### src/rtl/fir_pkg.sv
// Shared FIR definitions: controller state encoding and derived-width helpers
// used by the FIR core and its downstream accumulator/resize stage.
package fir_pkg;

    typedef enum logic [1:0] {
        SM_IDLE,
        SM_SUM,
        SM_ROUND,
        SM_OUT
    } state_t;

    // Width of one per-stage partial accumulator.
    function automatic int calc_p(input int stage_depth_log2, input int data_width,
                                  input int tap_width);
        return stage_depth_log2 + data_width + tap_width;
    endfunction

    // Width of the sum over all lanes; one extra bit per doubling of the lane count.
    function automatic int calc_s(input int p, input int num_stages_log2);
        return p + num_stages_log2;
    endfunction

    function automatic int calc_sh_w(input int s);
        return $clog2(s);
    endfunction

endpackage

### src/rtl/fir_round_sat.sv
// Arithmetic right shift with round-half-up, then saturation of a wide signed
// sum to a D-bit signed result. Purely combinational.
module fir_round_sat #(
    parameter int S = 36,
    parameter int D = 16,
    localparam int SH_W = $clog2(S)
) (
    input  logic signed [S-1:0]    sum,
    input  logic        [SH_W-1:0] shift,
    output logic        [D-1:0]    dout,
    output logic                   sat
);

    localparam logic signed [S:0] MAX_POS = {{(S-D+2){1'b0}}, {(D-1){1'b1}}};
    localparam logic signed [S:0] MIN_NEG = {{(S-D+2){1'b1}}, {(D-1){1'b0}}};
    localparam logic signed [S:0] ONE     = {{S{1'b0}}, 1'b1};

    logic signed [S:0] sum_ext;
    logic signed [S:0] bias;
    logic signed [S:0] rounded;

    // One extra bit of headroom so adding the half-LSB bias can never wrap.
    always_comb begin
        sum_ext = {sum[S-1], sum};
        bias    = '0;
        if (shift != '0) begin
            bias = ONE << (shift - SH_W'(1));
        end
        rounded = (sum_ext + bias) >>> shift;

        dout = rounded[D-1:0];
        sat  = 1'b0;
        if (rounded > MAX_POS) begin
            dout = MAX_POS[D-1:0];
            sat  = 1'b1;
        end else if (rounded < MIN_NEG) begin
            dout = MIN_NEG[D-1:0];
            sat  = 1'b1;
        end
    end

endmodule

### src/rtl/fir_accum_resize.sv
// Sequentially sums the N signed per-stage partials of a FIR pass, then rounds,
// saturates and presents the result on a ready/valid output stream.
module fir_accum_resize
    import fir_pkg::*;
#(
    parameter int  G_NUM_STAGES_LOG2  = 2,
    parameter int  G_STAGE_DEPTH_LOG2 = 2,
    parameter int  G_DATA_WIDTH       = 16,
    parameter int  G_TAP_WIDTH        = 16,
    localparam int N    = 2 ** G_NUM_STAGES_LOG2,
    localparam int P    = calc_p(G_STAGE_DEPTH_LOG2, G_DATA_WIDTH, G_TAP_WIDTH),
    localparam int S    = calc_s(P, G_NUM_STAGES_LOG2),
    localparam int SH_W = calc_sh_w(S)
) (
    input  logic                    clk,
    input  logic                    reset,
    input  logic                    enable,
    input  logic [SH_W-1:0]         shift,
    input  logic [N*P-1:0]          acc_din,
    input  logic                    acc_din_valid,
    output logic                    acc_din_ready,
    output logic [G_DATA_WIDTH-1:0] dout,
    output logic                    dout_valid,
    input  logic                    dout_ready,
    output logic                    dout_sat
);

    localparam int CNT_W = (G_NUM_STAGES_LOG2 > 0) ? G_NUM_STAGES_LOG2 : 1;
    localparam logic [SH_W-1:0] SHIFT_MAX = SH_W'(S - 1);

    state_t                  state_reg, state_next;
    logic signed [S-1:0]     sum_reg, sum_next;
    logic [CNT_W-1:0]        lane_cnt_reg, lane_cnt_next;
    logic [SH_W-1:0]         shift_reg, shift_next;
    logic                    acc_din_ready_reg, acc_din_ready_next;
    logic [G_DATA_WIDTH-1:0] dout_reg, dout_next;
    logic                    dout_valid_reg, dout_valid_next;
    logic                    dout_sat_reg, dout_sat_next;
    logic                    load;

    logic signed [P-1:0]     lane_in  [N];
    logic signed [P-1:0]     lane_reg [N];
    logic signed [S-1:0]     lane_ext;
    logic [G_DATA_WIDTH-1:0] rs_dout;
    logic                    rs_sat;

    generate
        for (genvar gi = 0; gi < N; gi++) begin : g_lane
            assign lane_in[gi] = acc_din[gi*P +: P];
        end
    endgenerate

    // Lane contents are only meaningful after a capture, so they carry no reset.
    always_ff @(posedge clk) begin
        if (!reset && enable && load) begin
            lane_reg <= lane_in;
        end
    end

    fir_round_sat #(
        .S (S),
        .D (G_DATA_WIDTH)
    ) u_round_sat (
        .sum   (sum_reg),
        .shift (shift_reg),
        .dout  (rs_dout),
        .sat   (rs_sat)
    );

    always_comb begin
        state_next         = state_reg;
        sum_next           = sum_reg;
        lane_cnt_next      = lane_cnt_reg;
        shift_next         = shift_reg;
        acc_din_ready_next = acc_din_ready_reg;
        dout_next          = dout_reg;
        dout_valid_next    = dout_valid_reg;
        dout_sat_next      = dout_sat_reg;
        load               = 1'b0;
        lane_ext           = S'(lane_reg[lane_cnt_reg]);

        case (state_reg)
            SM_IDLE: begin
                acc_din_ready_next = 1'b1;
                if (acc_din_valid && acc_din_ready_reg) begin
                    load               = 1'b1;
                    shift_next         = (shift > SHIFT_MAX) ? SHIFT_MAX : shift;
                    sum_next           = '0;
                    lane_cnt_next      = '0;
                    acc_din_ready_next = 1'b0;
                    state_next         = SM_SUM;
                end
            end
            SM_SUM: begin
                // S = P + log2(N) bits, so this running sum cannot overflow.
                sum_next      = sum_reg + lane_ext;
                lane_cnt_next = lane_cnt_reg + CNT_W'(1);
                if (lane_cnt_reg == CNT_W'(N - 1)) begin
                    state_next = SM_ROUND;
                end
            end
            SM_ROUND: begin
                dout_next       = rs_dout;
                dout_sat_next   = rs_sat;
                dout_valid_next = 1'b1;
                state_next      = SM_OUT;
            end
            SM_OUT: begin
                if (dout_ready) begin
                    dout_valid_next    = 1'b0;
                    acc_din_ready_next = 1'b1;
                    state_next         = SM_IDLE;
                end
            end
            default: begin
                state_next = SM_IDLE;
            end
        endcase
    end

    always_ff @(posedge clk) begin
        if (reset || !enable) begin
            state_reg         <= SM_IDLE;
            sum_reg           <= '0;
            lane_cnt_reg      <= '0;
            shift_reg         <= '0;
            acc_din_ready_reg <= 1'b0;
            dout_reg          <= '0;
            dout_valid_reg    <= 1'b0;
            dout_sat_reg      <= 1'b0;
        end else begin
            state_reg         <= state_next;
            sum_reg           <= sum_next;
            lane_cnt_reg      <= lane_cnt_next;
            shift_reg         <= shift_next;
            acc_din_ready_reg <= acc_din_ready_next;
            dout_reg          <= dout_next;
            dout_valid_reg    <= dout_valid_next;
            dout_sat_reg      <= dout_sat_next;
        end
    end

    assign acc_din_ready = acc_din_ready_reg;
    assign dout          = dout_reg;
    assign dout_valid    = dout_valid_reg;
    assign dout_sat      = dout_sat_reg;

endmodule

### config.mk
export PLATFORM = ihp-sg13g2
export DESIGN_NAME = fir_accum_resize
export DESIGN_NICKNAME = d
export VERILOG_FILES = /design/src/rtl/fir_pkg.sv /design/src/rtl/fir_round_sat.sv /design/src/rtl/fir_accum_resize.sv
export SDC_FILE = /design/constraint.sdc
export NUM_CORES = 1
export LEC_CHECK = 0
export BUFFER_PORTS_ARGS = -buffer_cell sg13g2_buf_2
export CORE_MARGIN = 25
export CORE_UTILIZATION = 30
export DETAILED_ROUTE_END_ITERATION = 6
export PLACE_DENSITY_LB_ADDON = 0.15
export SYNTH_ARGS = -nofsm -noshare
export SYNTH_HDL_FRONTEND = slang
export SYNTH_SLANG_ARGS = --single-unit
export TNS_END_PERCENT = 30
### constraint.sdc
create_clock -name clk -period 3.38 [get_ports clk]
set_clock_uncertainty 0.2 [all_clocks]
set_input_delay 0.676 -clock clk [delete_from_list [all_inputs] [get_ports clk]]
set_output_delay 0.676 -clock clk [all_outputs]
set_load 0.01 [all_outputs]
=== Word level (Yosys, flattened, before mapping) ===
Cells that the tools add are included.
Widths: inputs -> output; s select.

* Logic and storage cells: 70
* Flip-flop bits (word level): 201
* Bits of input ports: 147
* Output and inout bits: 19

* Shift operators: 2
* Equal/unequal tests: 7
* Reduce and logical (&&, ||, !) cells: 16
* Bitwise operators: 1
* Order comparisons: 4
* Mux-type cells: 24
* $add $sub $neg: 4

{| class="wikitable"
|+ Operator list
! cell !! number
|-
| $pmux 36 s2 || 1
|-
| $bmux 34 s2 || 1
|-
| $mux 34 || 2
|-
| $add 36x37->37 || 1
|-
| $gt 37x16->1 const B || 1
|-
| $lt 37x16->1 const B || 1
|-
| $mux 37 || 1
|-
| $shl 1x6->37 const A || 1
|-
| $sshr 37x6->37 || 1
|-
| $add 36x34->36 || 1
|-
| $mux 36 || 1
|-
| $mux 16 || 2
|-
| $mux 2 || 4
|-
| $pmux 2 s4 || 1
|-
| $reduce_and 2->1 || 4
|-
| $mux 1 || 7
|-
| $eq 2x2->1 const B || 3
|-
| $gt 6x6->1 const B || 1
|-
| $mux 6 || 1
|-
| $ne 2x2->1 const B || 3
|-
| $reduce_bool 2->1 || 3
|-
| $reduce_bool 6->1 || 1
|-
| $sub 6x1->6 const B || 1
|-
| $pmux 1 s2 || 2
|-
| other kinds (10) || 13
|}

=== Depth between registers and ports, before layout ===
Gate-level depths: netlist (run 1).

* Depth after elaboration: 8
* Mapped depth: 30
* Gate-level depth less buffers: 19

=== Hierarchy ===
A second synthesis (run 1) with hierarchy kept.

* Cells, all modules: 2,273
* Area total of the unflattened synthesis: 32,800.0 um^2

{| class="wikitable"
|+ By module, submodules not included
! module !! area each (um^2) !! times used !! cells an instance !! sequential area each (um^2)
|-
| fir_accum_resize || 19,249.6 || 1 || 984 || 9,846.7
|-
| fir_round_sat || 13,550.4 || 1 || 1,289 || 0.0
|}

=== Worst setup path after synthesis (run 1) ===
No wires, ideal clock.

* Kind: reg-to-reg
* Start point: register shift_reg[3]
* End point: register dout_reg[10], in the netlist dout[10]
* Data arrival time: 3,319 ps
* Clock period less this slack: 3,638 ps
* Path slack: -258 ps
* Buffers on the path: 9
* Library setup time: 119 ps
* Data required time: 3,061 ps
* Cell stages (with the launch flop): 28
* Path through: dfrbpq_1 buf_16 nor3_2 buf_8 nand4_1 a221oi_1 a221oi_1 nor3_2 o21ai_1 buf_4 o21ai_1 buf_4 a21o_2 buf_8 a21o_2 buf_8 and3_2 buf_8 xnor2_1 mux4_1 mux4_1 nand4_1 or4_1 o21ai_1 buf_8 buf_16 a221oi_1 a21o_1

* Word-level cells in the longest chain between the ends: 8
* Elaborated cells between the ends (all ways): 10
* Those cells by class: add/sub: 2; order compare: 2; shift: 2; mux: 3; reduce/logical: 1

{| class="wikitable"
|+ Ends and longest elaborated chain
! item !! RTL line !! RTL
|-
| start: declaration || fir_accum_resize.sv:34 || <nowiki>logic [SH_W-1:0] shift_reg, shift_next;</nowiki>
|-
| start signal: assignment || fir_accum_resize.sv:135 || <nowiki>shift_reg <= shift_next;</nowiki>
|-
| $sub 6x1->6 || fir_round_sat.sv:27 || <nowiki>bias = ONE << (shift - SH_W'(1));</nowiki>
|-
| $shl 1x6->37 || fir_round_sat.sv:27 ||
|-
| $mux 37 || fir_round_sat.sv:26 || <nowiki>if (shift != '0) begin</nowiki>
|-
| $add 36x37->37 || fir_round_sat.sv:29 || <nowiki>rounded = (sum_ext + bias) >>> shift;</nowiki>
|-
| $sshr 37x6->37 (*) || fir_round_sat.sv:29 ||
|-
| $lt 37x16->1 || fir_round_sat.sv:36 || <nowiki>end else if (rounded < MIN_NEG) begin</nowiki>
|-
| $mux 16 || fir_round_sat.sv:36 ||
|-
| $mux 16 (*) || fir_round_sat.sv:33 || <nowiki>if (rounded > MAX_POS) begin</nowiki>
|-
| end signal: assignment || fir_accum_resize.sv:137 || <nowiki>dout_reg <= dout_next;</nowiki>
|-
| end: declaration || fir_accum_resize.sv:36 || <nowiki>logic [G_DATA_WIDTH-1:0] dout_reg, dout_next;</nowiki>
|}

Every way passes the cells marked *; elsewhere a longest branch is shown, timed or not.
A chain may end at the register's enable or synchronous reset.

=== Worst setup path in the final report (run 1) ===
* Start point: register shift_reg[0]
* End point: register dout_reg[0], in the netlist dout[0]

Same word-level chain as after synthesis.

==> flow_metrics.env, run 1 <==
export IMPL_status="complete, but fails checks"
export IMPL_violations="setup timing"
export IMPL_clock_path_buffers=3
export IMPL_n_antenna_cell=0
export IMPL_drv_fanout=0
export IMPL_syn_cell_area_um2=29100
export IMPL_cp_slowest_cell="mux4_1"
export IMPL_largest_reg_flops=136
export IMPL_regArea_um2=9850
export IMPL_worstMarginPinSlew_ns=0.499
export IMPL_drive_gt1_frac=0.126
export IMPL_rsz0062_at_grt="yes"
export IMPL_cp_top_family="buffers and inverters"
export IMPL_arrival_ns=3.85
export IMPL_fp_coreArea_um2=95100
export IMPL_totalWireLength_um=75600
export IMPL_cts_hold_buf=0
export IMPL_grt_pass1_vias=16200
export IMPL_firstDrtPassIters=4
export IMPL_hold_class="flip-flop to flip-flop"
export IMPL_core_rowCount=81
export IMPL_end_kind="flip-flop"
export IMPL_grt_max_degree=9
export IMPL_vdd_ir_drop_max_mv=4.91
export IMPL_crit_type="flip-flop to flip-flop"
export IMPL_ys_seq_area_frac=0.339
export IMPL_cts_tree="done"
export IMPL_hold_viol=0
export IMPL_start_kind="flip-flop"
export IMPL_n_fill_cell=6130
export IMPL_cap_violations=0
export IMPL_synth_seq_cells=201
export IMPL_worstPathMaxFanout=4
export IMPL_final_util=0.384
export IMPL_vias=15800
export IMPL_crit_end="dout[0]$_SDFFE_PP0P_"
export IMPL_clkLatencyLatePin_ns=0.26
export IMPL_multiInputGateArea_um2=17000
export IMPL_ys_types=42
export IMPL_vias_per_cell=5.90
export IMPL_total_power_uw=6980
export IMPL_ys_flop_type="dfrbpq_1"
export IMPL_post_drt_wl_per_cell_um=28.3
export IMPL_required_ns=3.33
export IMPL_die_area_um2=131000
export IMPL_cts_buffers=31
export IMPL_relSlewSlack=0.801
export IMPL_start_util=0.306
export IMPL_die_x_um=361
export IMPL_pin_count=166
export IMPL_r2r_end="dout[0]$_SDFFE_PP0P_"
export IMPL_cts_root_buf="buf_16"
export IMPL_max_freq_mhz=256
export IMPL_grtUsageTotal=0.0732
export IMPL_h_tree_depth=2
export IMPL_r2r_start="shift_reg[0]$_SDFFE_PP0P_"
export IMPL_power_density_nw_per_um2=191
export IMPL_n_tap_cell=0
export IMPL_fin_crit_ns=3.90
export IMPL_portBuffers=165
export IMPL_cp_startpoint="shift_reg[0]$_SDFFE_PP0P_"
export IMPL_place_gp_congestion=0.540
export IMPL_place_inst=2573
export IMPL_drc=0
export IMPL_ant_nets=0
export IMPL_syn_area_per_cell_um2=15.4
export IMPL_fin_cells=2674
export IMPL_ys_warn_count=1
export IMPL_nets=2819
export IMPL_first_iter_violations=740
export IMPL_cts_clk_slew_worst_paths_ns=0.03
export IMPL_fin_ws_ns=-0.523
export IMPL_syn_inst=1892
export IMPL_drv_slew=0
export IMPL_setup_viol=16
export IMPL_grt_pass1_wl_um=113000
export IMPL_power_leakage_uw=3.84
export IMPL_cpMostUsedCell="buf_1"
export IMPL_worst_path_stages=41
export IMPL_die_h_um=361
export IMPL_worst_path_buf_inv=29
export IMPL_rrSetupSlack_ns=-0.52
export IMPL_rr_worst_depth=41
export IMPL_overflow=0
export IMPL_critPathMaxStageDelay_ns=0.21
export IMPL_syn_to_final_growth_pct=25.6
export IMPL_period_share=1.15
export IMPL_dp_hpwl_um=63400
export IMPL_antenna_found_initial=0
export IMPL_place_ws_ns=-0.517
export IMPL_clock_sinks=201
[synth_stat cells (all sizes together) (12+ instances only)]
library cell	number	area (µm²)
xor2	20	290
mux4	62	2360
buf	218	1970
or4	12	174
nor3	55	550
or2	28	254
a22oi	54	586
nor2b	15	140
and3	13	165
nand2	123	907
inv	70	388
a21oi	126	1160
nand4	23	250
dfrbpq	201	9850
nand3b	14	178
a221oi	44	639
a21o	56	715
nor4	22	283
and2	32	290
nand2b	34	308
nand3	43	390
xnor2	67	973
o21ai	166	1510
mux2	167	3030
nor2	215	1570
[power breakdown]
group	internal, µW	switching [µW]
clock network	1460	748
logic	475	372
registers	3770	144
[worst register-to-register path: cells and delay by family (launching register included)]
| family | cells | stage delay, ns |
|---|---|---|
| AO/OA/AOI/OAI | 5 | 0.44 |
| XOR/XNOR | 1 | 0.11 |
| buffers and inverters | 29 | 1.99 |
| flip-flops | 1 | 0.19 |
| multiplexers | 2 | 0.36 |
| AND/OR/NAND/NOR | 4 | 0.48 |
[layer usage]
layer | global-route usage | wire (µm)
Metal2 | 0.172 | 37700
Metal3 | 0.124 | 35200
Metal5 | 0 | 0
Metal4 | 0.000988 | 2620
[cell families after synthesis]
kind of cell	share of synthesized area
and+or+nand+nor	0.193
xor gates and xnor gates	0.0434
buffers and inverters	0.0812
muxes	0.185
AOI/OAI and AO/OA	0.158
other	0.000250
DFF	0.339
[worst min-delay path by stage]
stage          slack [ns]  cells after the start                      end                     from
2_1_floorplan         0.1                      1  lane_reg[100]$_DFFE_PP_  lane_reg[100]$_DFFE_PP_
3_3_place_gp         0.10                      2  dout_valid$_SDFFE_PP0P_  dout_valid$_SDFFE_PP0P_
3_5_place_dp         0.10                      2  dout_valid$_SDFFE_PP0P_  dout_valid$_SDFFE_PP0P_
4_1_cts              0.11                      2  dout_valid$_SDFFE_PP0P_  dout_valid$_SDFFE_PP0P_
5_1_grt              0.12                      1   lane_reg[36]$_DFFE_PP_   lane_reg[36]$_DFFE_PP_
6_report             0.11                      2  dout_valid$_SDFFE_PP0P_  dout_valid$_SDFFE_PP0P_
[placed cells by master, fill, tap and decap left out, types with 12 or more instances in the layout]
cell type    n
a21o_1      54
a21oi_1    116
a221oi_1    44
a22oi_1     54
and2_1      32
and3_1      12
buf_1      520
buf_16      34
buf_2      219
buf_4       14
buf_8       12
dfrbpq_1   197
inv_1       69
mux2_1     166
mux4_1      62
nand2_1    117
nand2b_1    33
nand3_1     43
nand3b_1    14
nand4_1     23
nor2_1     211
nor2b_1     12
nor3_1      43
nor3_2      12
o21ai_1    166
or2_1       28
or4_1       12
tiehi      201
xnor2_1     67
xor2_1      20
[timing repair]
action | CTS | global route
gates resized for setup | 32 | 12
gates cloned | 0 | 0
setup endpoints to repair | 18 | 25
pin swaps | 47 | 37
setup buffers | 60 | 10
[through the flow]
stage / setup TNS [ns] / hold WS, ns / cell area [µm²]
5_1_grt: -13.36 / 0.124 / 36500
6_report: -7.80 / 0.105 / 36500
4_1_cts: -4.75 / 0.111 / 36400
3_5_place_dp: -7.86 / 0.105 / 34200
3_3_place_gp: -7.95 / 0.102 / 34200
2_1_floorplan: -2.61 / 0.0988 / 30500
[layout make-up]
type / count / share of cell area
flip-flops and latches: 201 / 0.270
inverters: 70 / 0.0106
multi-input cells: 1402 / 0.466
clock buffers: 34 / 0.0422
repair buffers: 765 / 0.171
clock inverters: 1 / 0.000149
tie cells: 201 / 0.0399
(Power assumes the default switching activity.)
==> run 2, diff against run 1 <==
Settings changed: CTS_BUF_LIST set to sg13g2_buf_4, SKIP_LAST_GASP set to 1.
==> run 2 against run 1 <==
Compared with the run above: the run still ends with setup timing unresolved; critical path depth is 15 lower; final area is 2.1% lower; core utilization is 0.81 points lower; global-route usage is 0.070 points higher; via count is 0.61% higher; sequential power hardly changed; clock power is 46% lower; die area stayed put; largest power group unchanged.
==> flow_metrics.env, run 2 (synthesis gave the netlist of run 1 again) <==
export IMPL_clkLatencyLatePin_ns=0.44
export IMPL_max_freq_mhz=261
export IMPL_place_inst=2573
export IMPL_start_kind="flip-flop"
export IMPL_setup_viol=16
export IMPL_multiInputGateArea_um2=17000
export IMPL_hp_start="dout_valid$_SDFFE_PP0P_"
export IMPL_whs_ns=0.110
export IMPL_die_area_um2=131000
export IMPL_hold_class="flip-flop to flip-flop"
export IMPL_h_tree_depth=3
export IMPL_vdd_ir_drop_max_mv=4.11
export IMPL_crit_type="flip-flop to flip-flop"
export IMPL_r2r_start="shift_reg[3]$_SDFFE_PP0P_"
export IMPL_fin_cells=2705
export IMPL_firstDrtPassIters=5
export IMPL_die_x_um=361
export IMPL_start_util=0.306
export IMPL_core_rowCount=81
export IMPL_place_gp_congestion=0.540
export IMPL_overflow=0
export IMPL_worstPathMaxFanout=8
export IMPL_drc=0
export IMPL_rsz0062_at_grt="yes"
export IMPL_final_common_cell="buf_1"
export IMPL_totalWireLength_um=75700
export IMPL_regArea_um2=9850
export IMPL_power_leakage_uw=3.84
export IMPL_cp_slowest_cell="a21o_2"
export IMPL_drv_fanout=0
export IMPL_vias_per_cell=5.87
export IMPL_nets=2830
export IMPL_cap_violations=0
export IMPL_cts_root_buf="buf_4"
export IMPL_syn_to_final_growth_pct=23.0
export IMPL_cts_clk_slew_worst_paths_ns=0.06
export IMPL_wirelength_metal2_um=37700
export IMPL_period_share=1.14
export IMPL_cts_tree="done"
export IMPL_grt_pass1_vias=16300
export IMPL_antenna_found_initial=0
export IMPL_relSlewSlack=0.799
export IMPL_pin_count=166
export IMPL_worst_path_buf_inv=8
export IMPL_end_kind="flip-flop"
export IMPL_fin_crit_ns=3.84
export IMPL_power_density_nw_per_um2=166
export IMPL_vias=15900
export IMPL_clock_path_buffers=3
export IMPL_first_iter_violations=753
export IMPL_total_power_uw=5940
export IMPL_clock_sinks=201
export IMPL_n_tap_cell=0
export IMPL_ant_nets=0
export IMPL_arrival_ns=3.95
export IMPL_required_ns=3.49
export IMPL_n_antenna_cell=0
export IMPL_grt_max_degree=9
export IMPL_drive_gt1_frac=0.129
export IMPL_portBuffers=165
export IMPL_metal3_length_um=35400
export IMPL_cts_buffers=47
export IMPL_worst_path_stages=26
export IMPL_wl_metal4_um=2540
export IMPL_cp_startpoint="shift_reg[3]$_SDFFE_PP0P_"
export IMPL_n_fill_cell=6240
export IMPL_rr_worst_depth=26
export IMPL_final_util=0.376
export IMPL_fp_coreArea_um2=95100
export IMPL_cts_hold_buf=0
export IMPL_dp_hpwl_um=63400
export IMPL_fin_ws_ns=-0.458
export IMPL_cp_top_family="compound AO/OA/AOI/OAI gates"
export IMPL_final_cell_mix="buf_1 (517), buf_2 (217), nor2_1 (211), tiehi (201), dfrbpq_1 (197)"
export IMPL_drv_slew=0
export IMPL_hold_viol=0
export IMPL_violations="setup timing"
export IMPL_die_h_um=361
export IMPL_status="complete, but fails checks"
export IMPL_worstMarginPinSlew_ns=0.503
export IMPL_grtUsageTotal=0.0739
export IMPL_largest_reg_flops=136
export IMPL_critPathMaxStageDelay_ns=0.22
export IMPL_grt_pass1_wl_um=113000
export IMPL_worstHoldPathCells=2
export IMPL_post_drt_wl_per_cell_um=28.0
## run 2: cell types whose count changed in the layout (fill, tap and decap cells not counted), sizes merged
cell | before | now
buf | 799 | 809
inv | 71 | 92
## run 2: final timing paths
kind,slack [ns],endpoint
worst min register to register,0.11,dout_valid$_SDFFE_PP0P_
worst min-delay path,0.11,dout_valid$_SDFFE_PP0P_
worst max-delay path,-0.46,dout[10]$_SDFFE_PP0P_
worst max register to register,-0.46,dout[10]$_SDFFE_PP0P_
## run 2: layer usage
metal,part of all wire,global-route usage,vias up
Metal5,0,0,-
Metal4,0.034,0.00188,0
Metal3,0.47,0.125,362
Metal2,0.50,0.173,7192
Metal1,-,-,8325
## run 2: through the flow
step | cell area [µm²] | TNS (ns) | setup WS [ns]
3_3_place_gp | 34200 | -7.95 | -0.516
6_report | 35800 | -7.07 | -0.458
2_1_floorplan | 30500 | -2.61 | -0.189
3_5_place_dp | 34200 | -7.86 | -0.517
5_1_grt | 35800 | -13.02 | -0.716
4_1_cts | 35600 | -5.05 | -0.321
## run 2: repair_timing
item	CTS	global route
pin swaps	40	25
setup buffers	52	14
gates resized for setup	28	12
endpoints found under the setup margin	19	25
cloned	0	0
## run 2: worst min-delay path, stage by stage (launching register included)
cell,delay (ns)
dfrbpq_1,0.18
a21oi_1,0.07
nor2_1,0.03
## run 2: power by group
part           switching (µW)  internal [µW]
registers                 144           3760
logic                     370            474
clock network             635            555
total                    1150           4780
## run 2: layout make-up
cell class / count / area share
clock inverters: 22 / 0.00365
inverters: 70 / 0.0109
repair buffers: 760 / 0.174
clock buffers: 49 / 0.0199
flip-flops and latches: 201 / 0.275
multi-input cells: 1402 / 0.475
tie cells: 201 / 0.0408
==> run 3, diff against run 2 <==
--- a/config.mk
+++ b/config.mk
@@ -6,5 +6,5 @@
 export NUM_CORES = 1
 export LEC_CHECK = 0
-export BUFFER_PORTS_ARGS = -buffer_cell sg13g2_buf_2
+export BUFFER_PORTS_ARGS = -buffer_cell sg13g2_buf_4
 export CORE_MARGIN = 25
 export CORE_UTILIZATION = 30
==> constraint.sdc (replaced) <==
create_clock -name clk -period 3.38 [get_ports clk]
set_clock_uncertainty 0.2 [all_clocks]
set_input_delay 0.338 -clock clk [delete_from_list [all_inputs] [get_ports clk]]
set_output_delay 0.338 -clock clk [all_outputs]
set_load 0.01 [all_outputs]
==> run 3 against run 2 <==
Compared with the run above: the run still ends with setup timing unresolved; register-to-register slack improved by 0.10 ns; sequential share of layout area fell by 2.3 points; cell count rose by 4.7%; largest power group unchanged.
==> flow_metrics.env, run 3 (synthesis gave the netlist of run 1 again) <==
export IMPL_firstDrtPassIters=5
export IMPL_power_density_nw_per_um2=156
export IMPL_antenna_found_initial=0
export IMPL_fp_coreArea_um2=95100
export IMPL_pin_count=166
export IMPL_worstHoldPathCells=2
export IMPL_vias_per_cell=5.77
export IMPL_start_util=0.306
export IMPL_multiInputGateArea_um2=17000
export IMPL_n_antenna_cell=0
export IMPL_post_drt_wl_per_cell_um=27.4
export IMPL_drc=0
export IMPL_h_tree_depth=3
export IMPL_design_area_um2=39000
export IMPL_wl_metal4_um=2460
export IMPL_whs_ns=0.115
export IMPL_crit_type="flip-flop to flip-flop"
export IMPL_grt_max_degree=9
export IMPL_rrSetupSlack_ns=-0.35
export IMPL_hold_viol=0
export IMPL_post_dp_cell_area_um2=35100
export IMPL_vias=16300
export IMPL_vdd_ir_drop_max_mv=3.65
export IMPL_dp_hpwl_um=63900
export IMPL_rr_worst_depth=24
export IMPL_portBuffers=165
export IMPL_regArea_um2=9860
export IMPL_r2r_start="shift_reg[4]$_SDFFE_PP0P_"
export IMPL_period_share=1.10
export IMPL_n_fill_cell=6030
export IMPL_die_x_um=361
export IMPL_setup_viol=16
export IMPL_cts_buffers=48
export IMPL_final_common_cell="buf_1"
export IMPL_grt_pass1_vias=16800
export IMPL_die_area_um2=131000
export IMPL_arrival_ns=3.84
export IMPL_hold_class="flip-flop to flip-flop"
export IMPL_ant_nets=0
export IMPL_max_freq_mhz=268
export IMPL_place_inst=2553
export IMPL_clock_path_buffers=3
export IMPL_fin_cells=2831
export IMPL_status="complete, but fails checks"
export IMPL_cts_root_buf="buf_4"
export IMPL_cts_clk_slew_worst_paths_ns=0.05
export IMPL_final_cell_mix="buf_1 (499), buf_4 (228), nor2_1 (210), tiehi (201), dfrbpq_1 (196)"
export IMPL_fin_crit_ns=3.73
export IMPL_worstPathMaxFanout=6
export IMPL_violations="setup timing"
export IMPL_place_gp_congestion=0.545
export IMPL_end_kind="flip-flop"
export IMPL_hp_start="dout_valid$_SDFFE_PP0P_"
export IMPL_required_ns=3.48
export IMPL_overflow=0
export IMPL_metal3_length_um=36000
export IMPL_wirelength_metal2_um=39200
export IMPL_totalWireLength_um=77700
export IMPL_power_leakage_uw=3.72
export IMPL_cap_violations=0
export IMPL_drv_fanout=0
export IMPL_rsz0062_at_grt="yes"
export IMPL_relSlewSlack=0.794
export IMPL_syn_to_final_growth_pct=34.0
export IMPL_cts_tree="done"
export IMPL_drive_gt1_frac=0.124
export IMPL_clock_sinks=201
export IMPL_r2r_end="dout[1]$_SDFFE_PP0P_"
export IMPL_grt_pass1_wl_um=118000
export IMPL_largest_reg_flops=136
export IMPL_grtUsageTotal=0.0759
export IMPL_die_h_um=361
export IMPL_first_iter_violations=823
export IMPL_hold_end="dout_valid$_SDFFE_PP0P_"
export IMPL_start_kind="flip-flop"
export IMPL_clkLatencyLatePin_ns=0.42
export IMPL_nets=2958
export IMPL_n_tap_cell=0
export IMPL_core_rowCount=81
export IMPL_drv_slew=0
export IMPL_worstMarginPinSlew_ns=0.516
export IMPL_fin_ws_ns=-0.354
run 3: cell count changes in the layout (fill, tap and decap cells not counted), moves of 4 or more:
cell and delta:
buf_4 +165, inv_2 +4, buf_2 -171, inv_1 -7, dlygate4sd3_1 +148, buf_1 -18
run 3: how the worst max path moves through the flow:
stage,from,to,depth (start not counted)
2_1_floorplan,shift_reg[0]$_SDFFE_PP0P_,dout[10]$_SDFFE_PP0P_,27
3_3_place_gp,shift_reg[0]$_SDFFE_PP0P_,dout[12]$_SDFFE_PP0P_,25
3_5_place_dp,shift_reg[0]$_SDFFE_PP0P_,dout[4]$_SDFFE_PP0P_,24
4_1_cts,shift_reg[0]$_SDFFE_PP0P_,dout[4]$_SDFFE_PP0P_,24
5_1_grt,shift_reg[4]$_SDFFE_PP0P_,dout[4]$_SDFFE_PP0P_,22
6_report,shift_reg[4]$_SDFFE_PP0P_,dout[1]$_SDFFE_PP0P_,24
run 3: metal layers:
layer   track usage  vias up  part of all wire
Metal1            -     8568                 -
Metal2        0.177     7413              0.50
Metal3        0.129      349              0.46
Metal4      0.00194        0             0.032
Metal5            0        -                 0
run 3: critical path: stages (launching register included):
cell,delay [ns]
dfrbpq_2,0.22
nor3_2,0.12
nand4_1,0.17
buf_1,0.10
a221oi_1,0.17
a221oi_1,0.10
nor3_2,0.11
o21ai_1,0.11
o21ai_1,0.18
a21o_2,0.23
buf_2,0.11
a21oi_2,0.07
o21ai_1,0.14
mux2_1,0.20
or4_1,0.20
buf_1,0.07
nand4_1,0.08
nand4_1,0.22
mux2_2,0.21
nor2_2,0.05
nand4_1,0.12
a22oi_1,0.10
buf_2,0.13
buf_1,0.09
a21o_1,0.10
run 3: where the power goes:
| group | internal [µW] | switching [µW] |
|---|---|---|
| combinational | 590 | 387 |
| sequential | 3760 | 144 |
| clock | 560 | 638 |
run 3: layout make-up:
| cell class | count | share of cell area |
|---|---|---|
| clock buffers | 49 | 0.0182 |
| clock inverters | 21 | 0.00363 |
| inverters | 70 | 0.0100 |
| multi-input cells | 1402 | 0.436 |
| flip-flops and latches | 201 | 0.253 |
| tie cells | 201 | 0.0374 |
| repair buffers | 887 | 0.242 |
run 3: timing repair:
| action | in CTS | in global routing |
|---|---|---|
| pin swaps | 30 | 28 |
| setup endpoints to repair | 16 | 25 |
| hold buffers | 146 | 2 |
| setup buffers | 44 | 24 |
| hold endpoints to repair | 145 | 3 |
| gates resized for setup | 17 | 19 |
run 3: metrics by stage:
step	total power, µW	setup slack (ns)	utilization	TNS (ns)
after floorplan	4510	-0.189	-	-2.61
after global placement	4790	-0.386	0.369	-6.03
after detailed placement	4810	-0.414	0.369	-6.23
after CTS	6110	-0.293	0.407	-4.38
after global routing	6350	-0.627	0.410	-11.55
final	6080	-0.354	0.410	-5.50
